### src/rtl/rr_arbiter4.sv
// rr_arbiter4: 4-way round-robin arbiter with registered one-hot grant and
// binary grant index (bit i -> index i) for the shared datapath input mux.
// Optional feature macro: HOLD_LIMIT_EN. When it is defined, an owner is
// preempted after MAX_HOLD cycles of tenure if another requester is waiting.
// When it is undefined, tenure is unlimited and the hold counter is not built.
module rr_arbiter4 #(
  parameter int unsigned MAX_HOLD = 8,
  parameter int unsigned CNT_W    = 4
) (
  input  logic       clk,
  input  logic       rst,
  input  logic [3:0] req,
  output logic [3:0] gnt,
  output logic [1:0] gnt_idx,
  output logic       gnt_valid
);

  localparam int unsigned N_REQ = 4;
  localparam int unsigned IDX_W = 2;

  localparam logic [0:0] ST_IDLE  = 1'b0;
  localparam logic [0:0] ST_GRANT = 1'b1;

  // Reject configurations the hold counter cannot represent
  if (MAX_HOLD < 2) begin : g_bad_max_hold
    $error("rr_arbiter4: MAX_HOLD must be at least 2");
  end
  if (CNT_W < $clog2(MAX_HOLD)) begin : g_bad_cnt_w
    $error("rr_arbiter4: CNT_W too narrow for MAX_HOLD-1");
  end

  logic [0:0]       state_q, state_d;
  logic [N_REQ-1:0] gnt_q, gnt_d;
  logic [IDX_W-1:0] gnt_idx_q, gnt_idx_d;
  logic             gnt_valid_q, gnt_valid_d;
  logic [IDX_W-1:0] last_idx_q, last_idx_d;

`ifdef HOLD_LIMIT_EN
  localparam logic [CNT_W-1:0] HOLD_LAST = CNT_W'(MAX_HOLD - 1);
  logic [CNT_W-1:0] hold_cnt_q, hold_cnt_d;
`endif

  logic             win_found;
  logic [IDX_W-1:0] win_idx;
  logic [IDX_W-1:0] cand;
  logic             owner_req;
  logic             others_req;

  // Rotated priority search starting just after the last granted index
  always_comb begin
    win_found = 1'b0;
    win_idx   = '0;
    cand      = '0;
    for (int k = 1; k <= int'(N_REQ); k++) begin
      cand = IDX_W'(last_idx_q + IDX_W'(k));
      if (!win_found && req[cand]) begin
        win_found = 1'b1;
        win_idx   = cand;
      end
    end
  end

  // Current owner's request and whether anyone else is competing
  always_comb begin
    owner_req  = req[gnt_idx_q];
    others_req = |(req & ~gnt_q);
  end

  // Next-state and registered output decisions
  always_comb begin
    state_d     = state_q;
    gnt_d       = gnt_q;
    gnt_idx_d   = gnt_idx_q;
    gnt_valid_d = gnt_valid_q;
    last_idx_d  = last_idx_q;
`ifdef HOLD_LIMIT_EN
    hold_cnt_d  = hold_cnt_q;
`endif

    case (state_q)
      ST_IDLE: begin
        if (win_found) begin
          state_d     = ST_GRANT;
          gnt_d       = N_REQ'(4'b0001 << win_idx);
          gnt_idx_d   = win_idx;
          gnt_valid_d = 1'b1;
          last_idx_d  = win_idx;
`ifdef HOLD_LIMIT_EN
          hold_cnt_d  = '0;
`endif
        end
      end

      ST_GRANT: begin
        if (owner_req) begin
`ifdef HOLD_LIMIT_EN
          if ((hold_cnt_q == HOLD_LAST) && others_req) begin
            // Tenure exhausted with a competitor waiting: hand over
            gnt_d       = N_REQ'(4'b0001 << win_idx);
            gnt_idx_d   = win_idx;
            last_idx_d  = win_idx;
            hold_cnt_d  = '0;
          end else if (hold_cnt_q != HOLD_LAST) begin
            hold_cnt_d  = hold_cnt_q + CNT_W'(1);
          end
`endif
        end else if (win_found) begin
          // Owner released with others waiting: switch with no idle bubble
          gnt_d       = N_REQ'(4'b0001 << win_idx);
          gnt_idx_d   = win_idx;
          last_idx_d  = win_idx;
`ifdef HOLD_LIMIT_EN
          hold_cnt_d  = '0;
`endif
        end else begin
          state_d     = ST_IDLE;
          gnt_d       = '0;
          gnt_idx_d   = '0;
          gnt_valid_d = 1'b0;
        end
      end

      default: begin
        state_d     = ST_IDLE;
        gnt_d       = '0;
        gnt_idx_d   = '0;
        gnt_valid_d = 1'b0;
      end
    endcase
  end

  // State and output registers; index 3 as last owner gives requester 0 first turn
  always_ff @(posedge clk or posedge rst) begin
    if (rst) begin
      state_q     <= ST_IDLE;
      gnt_q       <= '0;
      gnt_idx_q   <= '0;
      gnt_valid_q <= 1'b0;
      last_idx_q  <= IDX_W'(N_REQ - 1);
`ifdef HOLD_LIMIT_EN
      hold_cnt_q  <= '0;
`endif
    end else begin
      state_q     <= state_d;
      gnt_q       <= gnt_d;
      gnt_idx_q   <= gnt_idx_d;
      gnt_valid_q <= gnt_valid_d;
      last_idx_q  <= last_idx_d;
`ifdef HOLD_LIMIT_EN
      hold_cnt_q  <= hold_cnt_d;
`endif
    end
  end

  assign gnt       = gnt_q;
  assign gnt_idx   = gnt_idx_q;
  assign gnt_valid = gnt_valid_q;

endmodule
### config.mk
export PLATFORM = ihp-sg13g2
export DESIGN_NAME = rr_arbiter4
export DESIGN_NICKNAME = d
export VERILOG_FILES = /design/src/rtl/rr_arbiter4.sv
export SDC_FILE = /design/constraint.sdc
export NUM_CORES = 1
export LEC_CHECK = 0
export BUFFER_PORTS_ARGS = -buffer_cell sg13g2_buf_1
export CORE_AREA = 18 18 81 84
export DETAILED_ROUTE_END_ITERATION = 16
export DIE_AREA = 0 0 99 102
export PLACE_DENSITY = 0.5
export SLEW_MARGIN = 40
export SYNTH_ARGS = -nofsm -noshare
export SYNTH_HDL_FRONTEND = slang
export SYNTH_SLANG_ARGS = --single-unit
### constraint.sdc
create_clock -name clk -period 1.24 [get_ports clk]
set_clock_uncertainty 0.1 [all_clocks]
set_input_delay 0.372 -clock clk [delete_from_list [all_inputs] [get_ports clk]]
set_output_delay 0.372 -clock clk [all_outputs]
set_load 0.005 [all_outputs]
==> results of run 1 <==
-- area by class of cell --
type / instances / share of cell area (%)
Inverter: 6 / 2.85
Timing Repair Buffer: 27 / 17.7
Multi-Input combinational cell: 36 / 34.2
Clock buffer: 3 / 2.37
Sequential cell: 10 / 42.9
-- worst max-delay path by stage --
stage / end / cells past startpoint / slack (ns) / start
after global routing: gnt[2]$_DFFE_PP0P_ / 7 / 0.0002 / req[1]
after global placement: gnt[1]$_DFFE_PP0P_ / 6 / -0.12 / req[3]
after CTS: gnt[1]$_DFFE_PP0P_ / 7 / 0.05 / req[3]
final: gnt[1]$_DFFE_PP0P_ / 7 / 0.08 / req[1]
after floorplan: gnt_idx[1]$_DFFE_PP0P_ / 4 / 0.03 / req[3]
after detailed placement: gnt[1]$_DFFE_PP0P_ / 7 / -0.12 / req[3]
-- worst reg2reg max path: cells and delay by family, from the launching register on --
kind | cells | stage delay [ns]
AOI/OAI and AO/OA | 2 | 0.19
buffers and inverters | 1 | 0.11
DFF | 1 | 0.22
muxes | 1 | 0.23
and+or+nand+nor | 2 | 0.16
-- sequential cells by signal, indices dropped and copies added, names as in the netlist --
| register | flops |
|---|---|
| gnt | 4 |
| gnt_idx | 2 |
| gnt_valid | 1 |
| last_idx_q | 2 |
| state_q | 1 |
-- routing by layer --
metal	vias up	wire, um	global-route usage, %
Metal3	6	755	4.53
Metal2	187	919	6.21
Metal1	244	-	-
Metal4	0	29	0
Metal5	-	0	0
-- synth_stat cells, drive strengths merged --
cell and number:
o21ai 7, nor2 4, mux2 2, a221oi 1, nand3 2, nand2b 6
mux4 1, and2 3, nor3 1, inv 6, nand3b 1, dfrbpq 10
a21oi 4, or2 2, nand2 2
-- what timing repair did --
action,in CTS,in global routing
resized for setup,0,2
setup buffers,0,1
setup endpoints to repair,0,2
-- cell families after synthesis --
| logic type | after synthesis | share of synthesized area (%) |
|---|---|---|
| AND/OR/NAND/NOR | 21 | 21.4 |
| AO/OA/AOI/OAI | 12 | 13.1 |
| flip-flops | 10 | 53.6 |
| buffers and inverters | 6 | 3.57 |
| multiplexers | 3 | 8.33 |
-- cell usage in the layout, fill, tap and decap left out --
cell type | netlist | routed
a21oi_1 | 3 | 3
a21oi_2 | 1 | 1
a221oi_1 | 1 | 1
and2_1 | 3 | 3
buf_1 | 0 | 23
buf_2 | 0 | 7
dfrbpq_1 | 10 | 9
dfrbpq_2 | 0 | 1
inv_1 | 6 | 6
mux2_1 | 1 | 1
mux2_2 | 1 | 1
mux4_1 | 1 | 1
nand2_1 | 2 | 2
nand2b_1 | 5 | 5
nand2b_2 | 1 | 1
nand3_1 | 2 | 2
nand3b_1 | 1 | 1
nor2_1 | 4 | 4
nor3_2 | 1 | 1
o21ai_1 | 7 | 7
or2_1 | 2 | 2
-- stage by stage --
step	setup TNS [ns]	power (mW)	setup WS, ns
6_report	0	1.15	0.0808
5_1_grt	0	1.23	0.000244
4_1_cts	0	1.16	0.0550
3_5_place_dp	-0.672	1.05	-0.115
3_3_place_gp	-0.775	1.05	-0.119
2_1_floorplan	0	0.892	0.0348
-- power groups by stage --
stage	registers, mW	clock network (mW)	logic, mW
2_1_floorplan	0.651	0	0.241
3_3_place_gp	0.665	0	0.386
3_5_place_dp	0.665	0	0.383
4_1_cts	0.659	0.112	0.386
5_1_grt	0.673	0.124	0.436
6_report	0.658	0.107	0.383
==> reports/qor.yml, run 1 <==
cts:
  clockBufferDepth: 2
  cts_tree: "done"
  cts_made_buffers: 3
  clock-sinks: 10
  postCtsHoldBufs: 0
  clkLatencyLatePin_ns: 0.15
  clk_pin_slew_worst_paths_ns: 0.05
  h-tree-depth: 1
  root_buffer: "buf_2"
logic_synthesis:
  ys_ff_latch: 10
  ys_types: 18
  synth_area_um2: 914
  synth_top_area_cell: "dfrbpq_1"
  synth_area_leaders: "dfrbpq_1 54%, o21ai_1 6.9%, nand2b_1 5.0%"
  ys_seq_area_share_pct: 53.6
  syn-instance-count: 52
  yosysWarnings: 1
  synth.avg_cell_area_um2: 17.6
  syn_nets: 58
  netlist.area_leader.share_pct: 53.6
hold_path:
  min_from: "gnt[3]$_DFFE_PP0P_"
  min_to: "gnt[3]$_DFFE_PP0P_"
  min_path_cells: 2
  hp-class: "reg2reg"
grt:
  track_usage_pct: 2.65
  grt_pass1_wl_mm: 2.82
  grt_pass1_vias: 486
  grt_max_degree: 8
  antenna_found_initial: 0
  overflow: 0
setup_path:
  cp_data_required_time_ns: 1.18
  path_class: "in2reg"
  slowest_delay_ns: 0.19
  crit_path_max_fanout: 7
  r2r_slack_ns: 0.13
  cpLargestDelayFamily: "buffers and inverters"
  timing.rr.end: "gnt[1]$_DFFE_PP0P_"
  crit_buf_inv: 2
  r2r_cells: 6
  cp-end-kind: "flop"
  cp_cell_sequence: "buf_1, mux4_1, and2_1, a21oi_2, buf_1, nand2b_1, o21ai_1"
  critical-path-slowest-cell: "mux4_1"
  cpMostUsedCell: "buf_1"
  arrival_ns: 1.10
  r2r-start: "gnt_idx[0]$_DFFE_PP0P_"
  start_kind: "primary input"
power_and_ir_drop:
  leakage_nw: 181
  p_sw_share_pct: 24.9
  ir_drop_mv: 5.19
  clkPwrFrac_pct: 9.3
  internal_power_uw: 862
  pwr-share-seq_pct: 57.3
  p_comb_share_pct: 33.3
  p_switching_uw: 286
  p_per_area_mw_per_mm2: 1000
sta:
  hold_ws_ns: 0.197
  drv_fanout: 0
  hold_viol: 0
  max_freq_ghz: 0.863
  period_needed_ns: 1.16
  maxSlewHeadroom_pct: 93.5
  setup_viol_count_final: 0
  fin_crit_sh_pct: 93.5
  report.final.slew_viol_count: 0
  tightest_slew_ns: 0.163
  rsz0062_at_grt: "false"
floorplanning:
  dieArea_mm2: 0.0101
  core_area_mm2: 0.00401
  die_x_um: 99
  core.rowCount: 17
  start_util_pct: 22.8
  pin_count: 13
  tap_cells: 0
  die_y_um: 102
layout:
  n_fill_cell: 285
  final_util_pct: 28.6
  syn_to_final_growth_pct: 25.4
  drive_gt1_share_pct: 14.6
  n_antenna_cell: 0
  fin_nets: 90
  multiInputGateArea_um2: 392
  fin_area_mm2: 0.00115
  regArea_um2: 492
  fin_cells: 82
routing:
  wl_mm: 1.70
  vias: 437
  post-route-drc-count: 0
  firstDrtPassIters: 4
  wl_per_cell_um: 20.8
  drtAntennaViolNets: 0
  drt_iter0_drc: 15
  via_per_inst: 5.33
placed_design:
  hpwl_mm: 1.37
  port_buffers: 12
  place_congestion: 0.450
  placed_area_mm2: 0.00111
  place_inst: 78
job:
  drv_cap: 0
status:
  status: "finished, final reports clean"
Note: power is estimated with default switching activity, not from simulation.
==> run 2, diff against run 1 <==
--- a/config.mk
+++ b/config.mk
@@ -7,4 +7,5 @@
 export LEC_CHECK = 0
 export BUFFER_PORTS_ARGS = -buffer_cell sg13g2_buf_1
+export CAP_MARGIN = 20
 export CORE_AREA = 18 18 81 84
 export DETAILED_ROUTE_END_ITERATION = 16
==> constraint.sdc (replaced) <==
create_clock -name clk -period 1.24 [get_ports clk]
set_clock_uncertainty 0.1 [all_clocks]
set_input_delay 0.124 -clock clk [delete_from_list [all_inputs] [get_ports clk]]
set_output_delay 0.124 -clock clk [all_outputs]
set_load 0.005 [all_outputs]
==> reports/qor.yml, run 2 (synthesis results as in run 1) <==
placed_design:
  port_buffers: 12  # unchanged
  pre_cts_slack_ns: 0.117  # +0.232 ns
  hpwl_mm: 1.26  # -7.8%
  place_congestion: 0.449  # -0.27%
  placed_area_mm2: 0.00102  # -8.3%
layout:
  fin_nets: 77  # -14%
  final_common_cell: "buf_1"
  syn_to_final_growth_pct: 14.1
  fin_area_mm2: 0.00104  # -9.0%
  largest_register_ffs: 4  # unchanged
  most-common-layout-cells: "14 x buf_1, 10 x dfrbpq_1, 7 x o21ai_1, 6 x inv_1, 5 x nand2b_1"
  n_antenna_cell: 0  # unchanged
  n_fill_cell: 290  # +1.8%
  drive_gt1_share_pct: 10.1  # -4.5 points
grt:
  grt_max_degree: 9  # +1
  track_usage_pct: 2.50  # -0.15 points
  grt_pass1_wl_mm: 2.70  # -4.3%
  overflow: 0  # unchanged
  antenna_found_initial: 0  # unchanged
  grt_pass1_vias: 443  # -8.8%
cts:
  clkLatencyLatePin_ns: 0.16  # about the same
  postCtsSetupBuffers: 0  # unchanged
  postCtsResizedCells: 0  # unchanged
  postCtsHoldBufs: 0  # unchanged
  clk_pin_slew_worst_paths_ns: 0.06  # about the same
  clockBufferDepth: 2  # unchanged
  clock-sinks: 10  # unchanged
  cts_made_buffers: 3  # unchanged
  h-tree-depth: 1  # unchanged
  root_buffer: "buf_2"
  cts_tree: "done"
power_and_ir_drop:
  clkPwrFrac_pct: 10.1  # +0.8 points
  p_per_area_mw_per_mm2: 1060  # +5.7%
  leakage_nw: 187  # +3.2%
  p_switching_uw: 275  # -3.8%
  internal_power_uw: 829  # -3.8%
  p_sw_share_pct: 24.9  # about the same
  p_comb_share_pct: 30.6  # -2.7 points
  pwr-share-seq_pct: 59.2  # +1.9 points
  ir_drop_mv: 2.44  # -53%
routing:
  drtAntennaViolNets: 0  # unchanged
  wl_metal4_um: 0  # -100%
  wl_metal2_um: 816  # -11%
  firstDrtPassIters: 4  # unchanged
  vias: 394  # -9.8%
  post-route-drc-count: 0  # unchanged
  drt_iter0_drc: 25  # +10
  via_per_inst: 5.71  # +7.1%
  wl_mm: 1.54  # -9.9%
  dr_wl_metal3_um: 719  # -4.8%
  wl_per_cell_um: 22.2  # +7.1%
floorplanning:
  core_area_mm2: 0.00401  # unchanged
  dieArea_mm2: 0.0101  # unchanged
  tap_cells: 0  # unchanged
  die_x_um: 99  # unchanged
  pin_count: 13  # unchanged
  die_y_um: 102  # unchanged
  core.rowCount: 17  # unchanged
  start_util_pct: 22.8  # unchanged
job:
  drv_cap: 0  # unchanged
setup_path:
  path_class: "reg2reg"
  crit_path_max_fanout: 6  # -1
  arrival_ns: 1.09  # about the same
  cp-end-kind: "flop"
  cp_data_required_time_ns: 1.18  # about the same
  r2r_slack_ns: 0.09  # -0.04 ns
  start_kind: "flop"
sta:
  tightest_slew_ns: 0.284  # +0.121 ns
  period_needed_ns: 1.15  # -0.00916 ns
  drv_fanout: 0  # unchanged
  rsz0062_at_grt: "false"
  report.final.slew_viol_count: 0  # unchanged
  max_freq_ghz: 0.870  # +0.80%
  hold_ws_ns: 0.0841  # -0.113 ns
  setup_ws_ns: 0.0900  # +0.00916 ns
  maxSlewHeadroom_pct: 88.7  # -4.8 points
  setup_tns_ns: 0  # unchanged
  setup_viol_count_final: 0  # unchanged
  fin_crit_sh_pct: 92.7  # -0.74 points
  hold_viol: 0  # unchanged
hold_path:
  hp-class: "in2async"
status:
  status: "finished, final reports clean"
## run 2: changes by cell type in the layout (fill, tap and decap cells not counted)
cell / previous run / this run
buf_2: 7 / 3
dfrbpq_2: 1 / 0
buf_1: 23 / 14
dfrbpq_1: 9 / 10
## run 2: power groups by stage
stage	logic (mW)	registers [mW]	clock network, mW
after floorplan	0.241	0.651	0
after CTS	0.346	0.659	0.115
after global placement	0.344	0.667	0
after detailed placement	0.343	0.665	0
after global routing	0.391	0.669	0.131
final	0.338	0.654	0.112
## run 2: path summary, 6_finish.rpt
path / start / to / cells past startpoint
min in group clk: req[2] / state_q$_DFF_PP0_ / 3
worst max-delay path: gnt_idx[0]$_DFFE_PP0P_ / last_idx_q[1]$_DFFE_PP1P_ / 5
max in group asynchronous: rst / gnt[0]$_DFFE_PP0P_ / 3
worst min-delay path: rst / gnt_idx[0]$_DFFE_PP0P_ / 2
worst min register to register: gnt[1]$_DFFE_PP0P_ / gnt[1]$_DFFE_PP0P_ / 2
worst max register to register: gnt_idx[0]$_DFFE_PP0P_ / last_idx_q[1]$_DFFE_PP1P_ / 5
## run 2: cell type report
type                       count  area, um^2  share of cell area [%]
sequential                    10         490                    47.0
clock buffer                   3        27.2                    2.61
timing repair buffer          14         102                    9.74
inverter                       6        32.7                    3.13
multi-input combinational     36         392                    37.6
## run 2: worst max-delay path: stages, from the launching register on
cell and delay [ns]:
dfrbpq_1 0.24, mux4_1 0.24, and2_1 0.09, a21oi_2 0.13, buf_1 0.14, a21oi_1 0.08
## run 2: through the flow
stage               utilization [%]  total power [mW]  std cells
finish                         26.0              1.10         69
global route                   26.0              1.19         69
CTS                            26.0              1.12         69
detailed placement             25.3              1.01         66
global placement               25.3              1.01         66
floorplan                         -             0.892         52
## run 2: layer usage
layer	GRT usage (%)	vias up	share of wire (%)
Metal4	0	0	0
Metal3	4.50	0	47
Metal5	0	-	0
Metal2	5.59	174	53
Metal1	-	220	-
==> run 3, diff against run 2 <==
- CTS_BUF_LIST: not set -> sg13g2_buf_4 sg13g2_buf_8 sg13g2_buf_16
==> reports/qor.yml, run 3 (synthesis results as in run 1) <==
routing:
  firstDrtPassIters: 4  # unchanged
  via_per_inst: 5.83  # +2.0%
  post-route-drc-count: 0  # unchanged
  drt_iter0_drc: 14  # -44%
  wl_mm: 1.53  # -0.20%
  drtAntennaViolNets: 0  # unchanged
  vias: 402  # +2.0%
  wl_per_cell_um: 22.2  # -0.20%
floorplanning:
  core.rowCount: 17  # unchanged
  pin_count: 13  # unchanged
  dieArea_mm2: 0.0101  # unchanged
  tap_cells: 0  # unchanged
  die_x_um: 99  # unchanged
  die_y_um: 102  # unchanged
  start_util_pct: 22.8  # unchanged
  core_area_mm2: 0.00401  # unchanged
layout:
  n_antenna_cell: 0  # unchanged
  fin_cells: 69  # unchanged
  drive_gt1_share_pct: 10.1  # unchanged
  final_common_cell: "buf_1"
  fin_nets: 77  # unchanged
  largest_register_ffs: 4  # unchanged
  most-common-layout-cells: "14 x buf_1, 10 x dfrbpq_1, 7 x o21ai_1, 6 x inv_1, 5 x nand2b_1"
  syn_to_final_growth_pct: 15.9
  n_fill_cell: 289  # -0.34%
sta:
  fin_crit_sh_pct: 92.5  # -0.23 points
  drv_fanout: 0  # unchanged
  setup_tns_ns: 0  # unchanged
  maxSlewHeadroom_pct: 88.9  # +0.22 points
  tightest_slew_ns: 0.278  # -0.00553 ns
  report.final.slew_viol_count: 0  # unchanged
  max_freq_ghz: 0.872  # +0.25%
  period_needed_ns: 1.15  # -0.00284 ns
  hold_viol: 0  # unchanged
  setup_viol_count_final: 0  # unchanged
  hold_ws_ns: 0.0796  # -0.00448 ns
  rsz0062_at_grt: "false"
setup_path:
  cpLargestDelayFamily: "multiplexers"
  slowest_delay_ns: 0.24  # about the same
  crit_buf_inv: 1  # unchanged
  cp_data_required_time_ns: 1.19  # about the same
  cp-end-kind: "flop"
  path_class: "reg2reg"
  cp_cell_sequence: "mux4_1, and2_1, a21oi_2, buf_1, o21ai_1"
  start_kind: "flop"
  crit_path_max_fanout: 6  # unchanged
  critical-path-slowest-cell: "mux4_1"
  critPathLaunch: "gnt_idx[0]$_DFFE_PP0P_"
  arrival_ns: 1.09  # about the same
  r2r-start: "gnt_idx[0]$_DFFE_PP0P_"
cts:
  postCtsSetupBuffers: 0  # unchanged
  cts_made_buffers: 3  # unchanged
  clockBufferDepth: 2  # unchanged
  clkLatencyLatePin_ns: 0.17  # about the same
  clk_pin_slew_worst_paths_ns: 0.04  # -0.02 ns
  clock-sinks: 10  # unchanged
  cts_tree: "done"
  h-tree-depth: 1  # unchanged
  postCtsResizedCells: 0  # unchanged
  root_buffer: "buf_4"
  postCtsHoldBufs: 0  # unchanged
power_and_ir_drop:
  p_per_area_mw_per_mm2: 1080  # +2.5%
  ir_drop_mv: 2.60  # +6.4%
  leakage_nw: 186  # -0.38%
grt:
  grt_max_degree: 9  # unchanged
  overflow: 0  # unchanged
  track_usage_pct: 2.47  # -0.031 points
  grt_pass1_vias: 443  # unchanged
  grt_pass1_wl_mm: 2.69  # -0.30%
  antenna_found_initial: 0  # unchanged
placed_design:
  port_buffers: 12  # unchanged
  hpwl_mm: 1.26  # unchanged
  place_congestion: 0.449  # unchanged
  place_inst: 66  # unchanged
hold_path:
  hp-class: "in2async"
job:
  drv_cap: 0  # unchanged
status:
  status: "finished, final reports clean"
run 3: through the flow:
step                cell area, um^2  worst slack, ns  power (mW)  util, %
floorplan                       914            0.148       0.892        -
global placement               1020           0.0884        1.01     25.3
detailed placement             1020            0.117        1.01     25.3
CTS                            1060           0.0861        1.17     26.4
global route                   1060           0.0144        1.24     26.4
finish                         1060           0.0928        1.15     26.4
run 3: metal layers:
layer / wire length [um] / up-vias / global-route usage, %
Metal2: 806 / 179 / 5.59
Metal4: 1 / 0 / 0
Metal3: 724 / 2 / 4.38
Metal5: 0 / - / 0
Metal1: - / 221 / -
run 3: area by class of cell:
| cell class | count | area (um^2) | share of cell area (%) |
|---|---|---|---|
| clock buffer | 3 | 43.5 | 4.11 |
| multi-input combinational | 36 | 392 | 37.0 |
| inverter | 6 | 32.7 | 3.08 |
| timing repair buffer | 14 | 102 | 9.59 |
| sequential | 10 | 490 | 46.2 |
run 3: report_power, final:
group	internal, mW	switching (mW)
Sequential	0.601	0.0556
Combinational	0.182	0.157
Clock	0.0886	0.0646
Total	0.872	0.277
run 3: worst paths after layout:
path / depth (start not counted) / to / slack, ns
min in group clk: 3 / state_q$_DFF_PP0_ / 0.16
worst max register to register: 5 / gnt_idx[0]$_DFFE_PP0P_ / 0.09
worst min register to register: 2 / gnt[1]$_DFFE_PP0P_ / 0.19
worst min-delay path: 2 / gnt_idx[0]$_DFFE_PP0P_ / 0.08
max in group asynchronous: 3 / gnt_valid$_DFFE_PP0P_ / 0.67
worst max-delay path: 5 / gnt_idx[0]$_DFFE_PP0P_ / 0.09
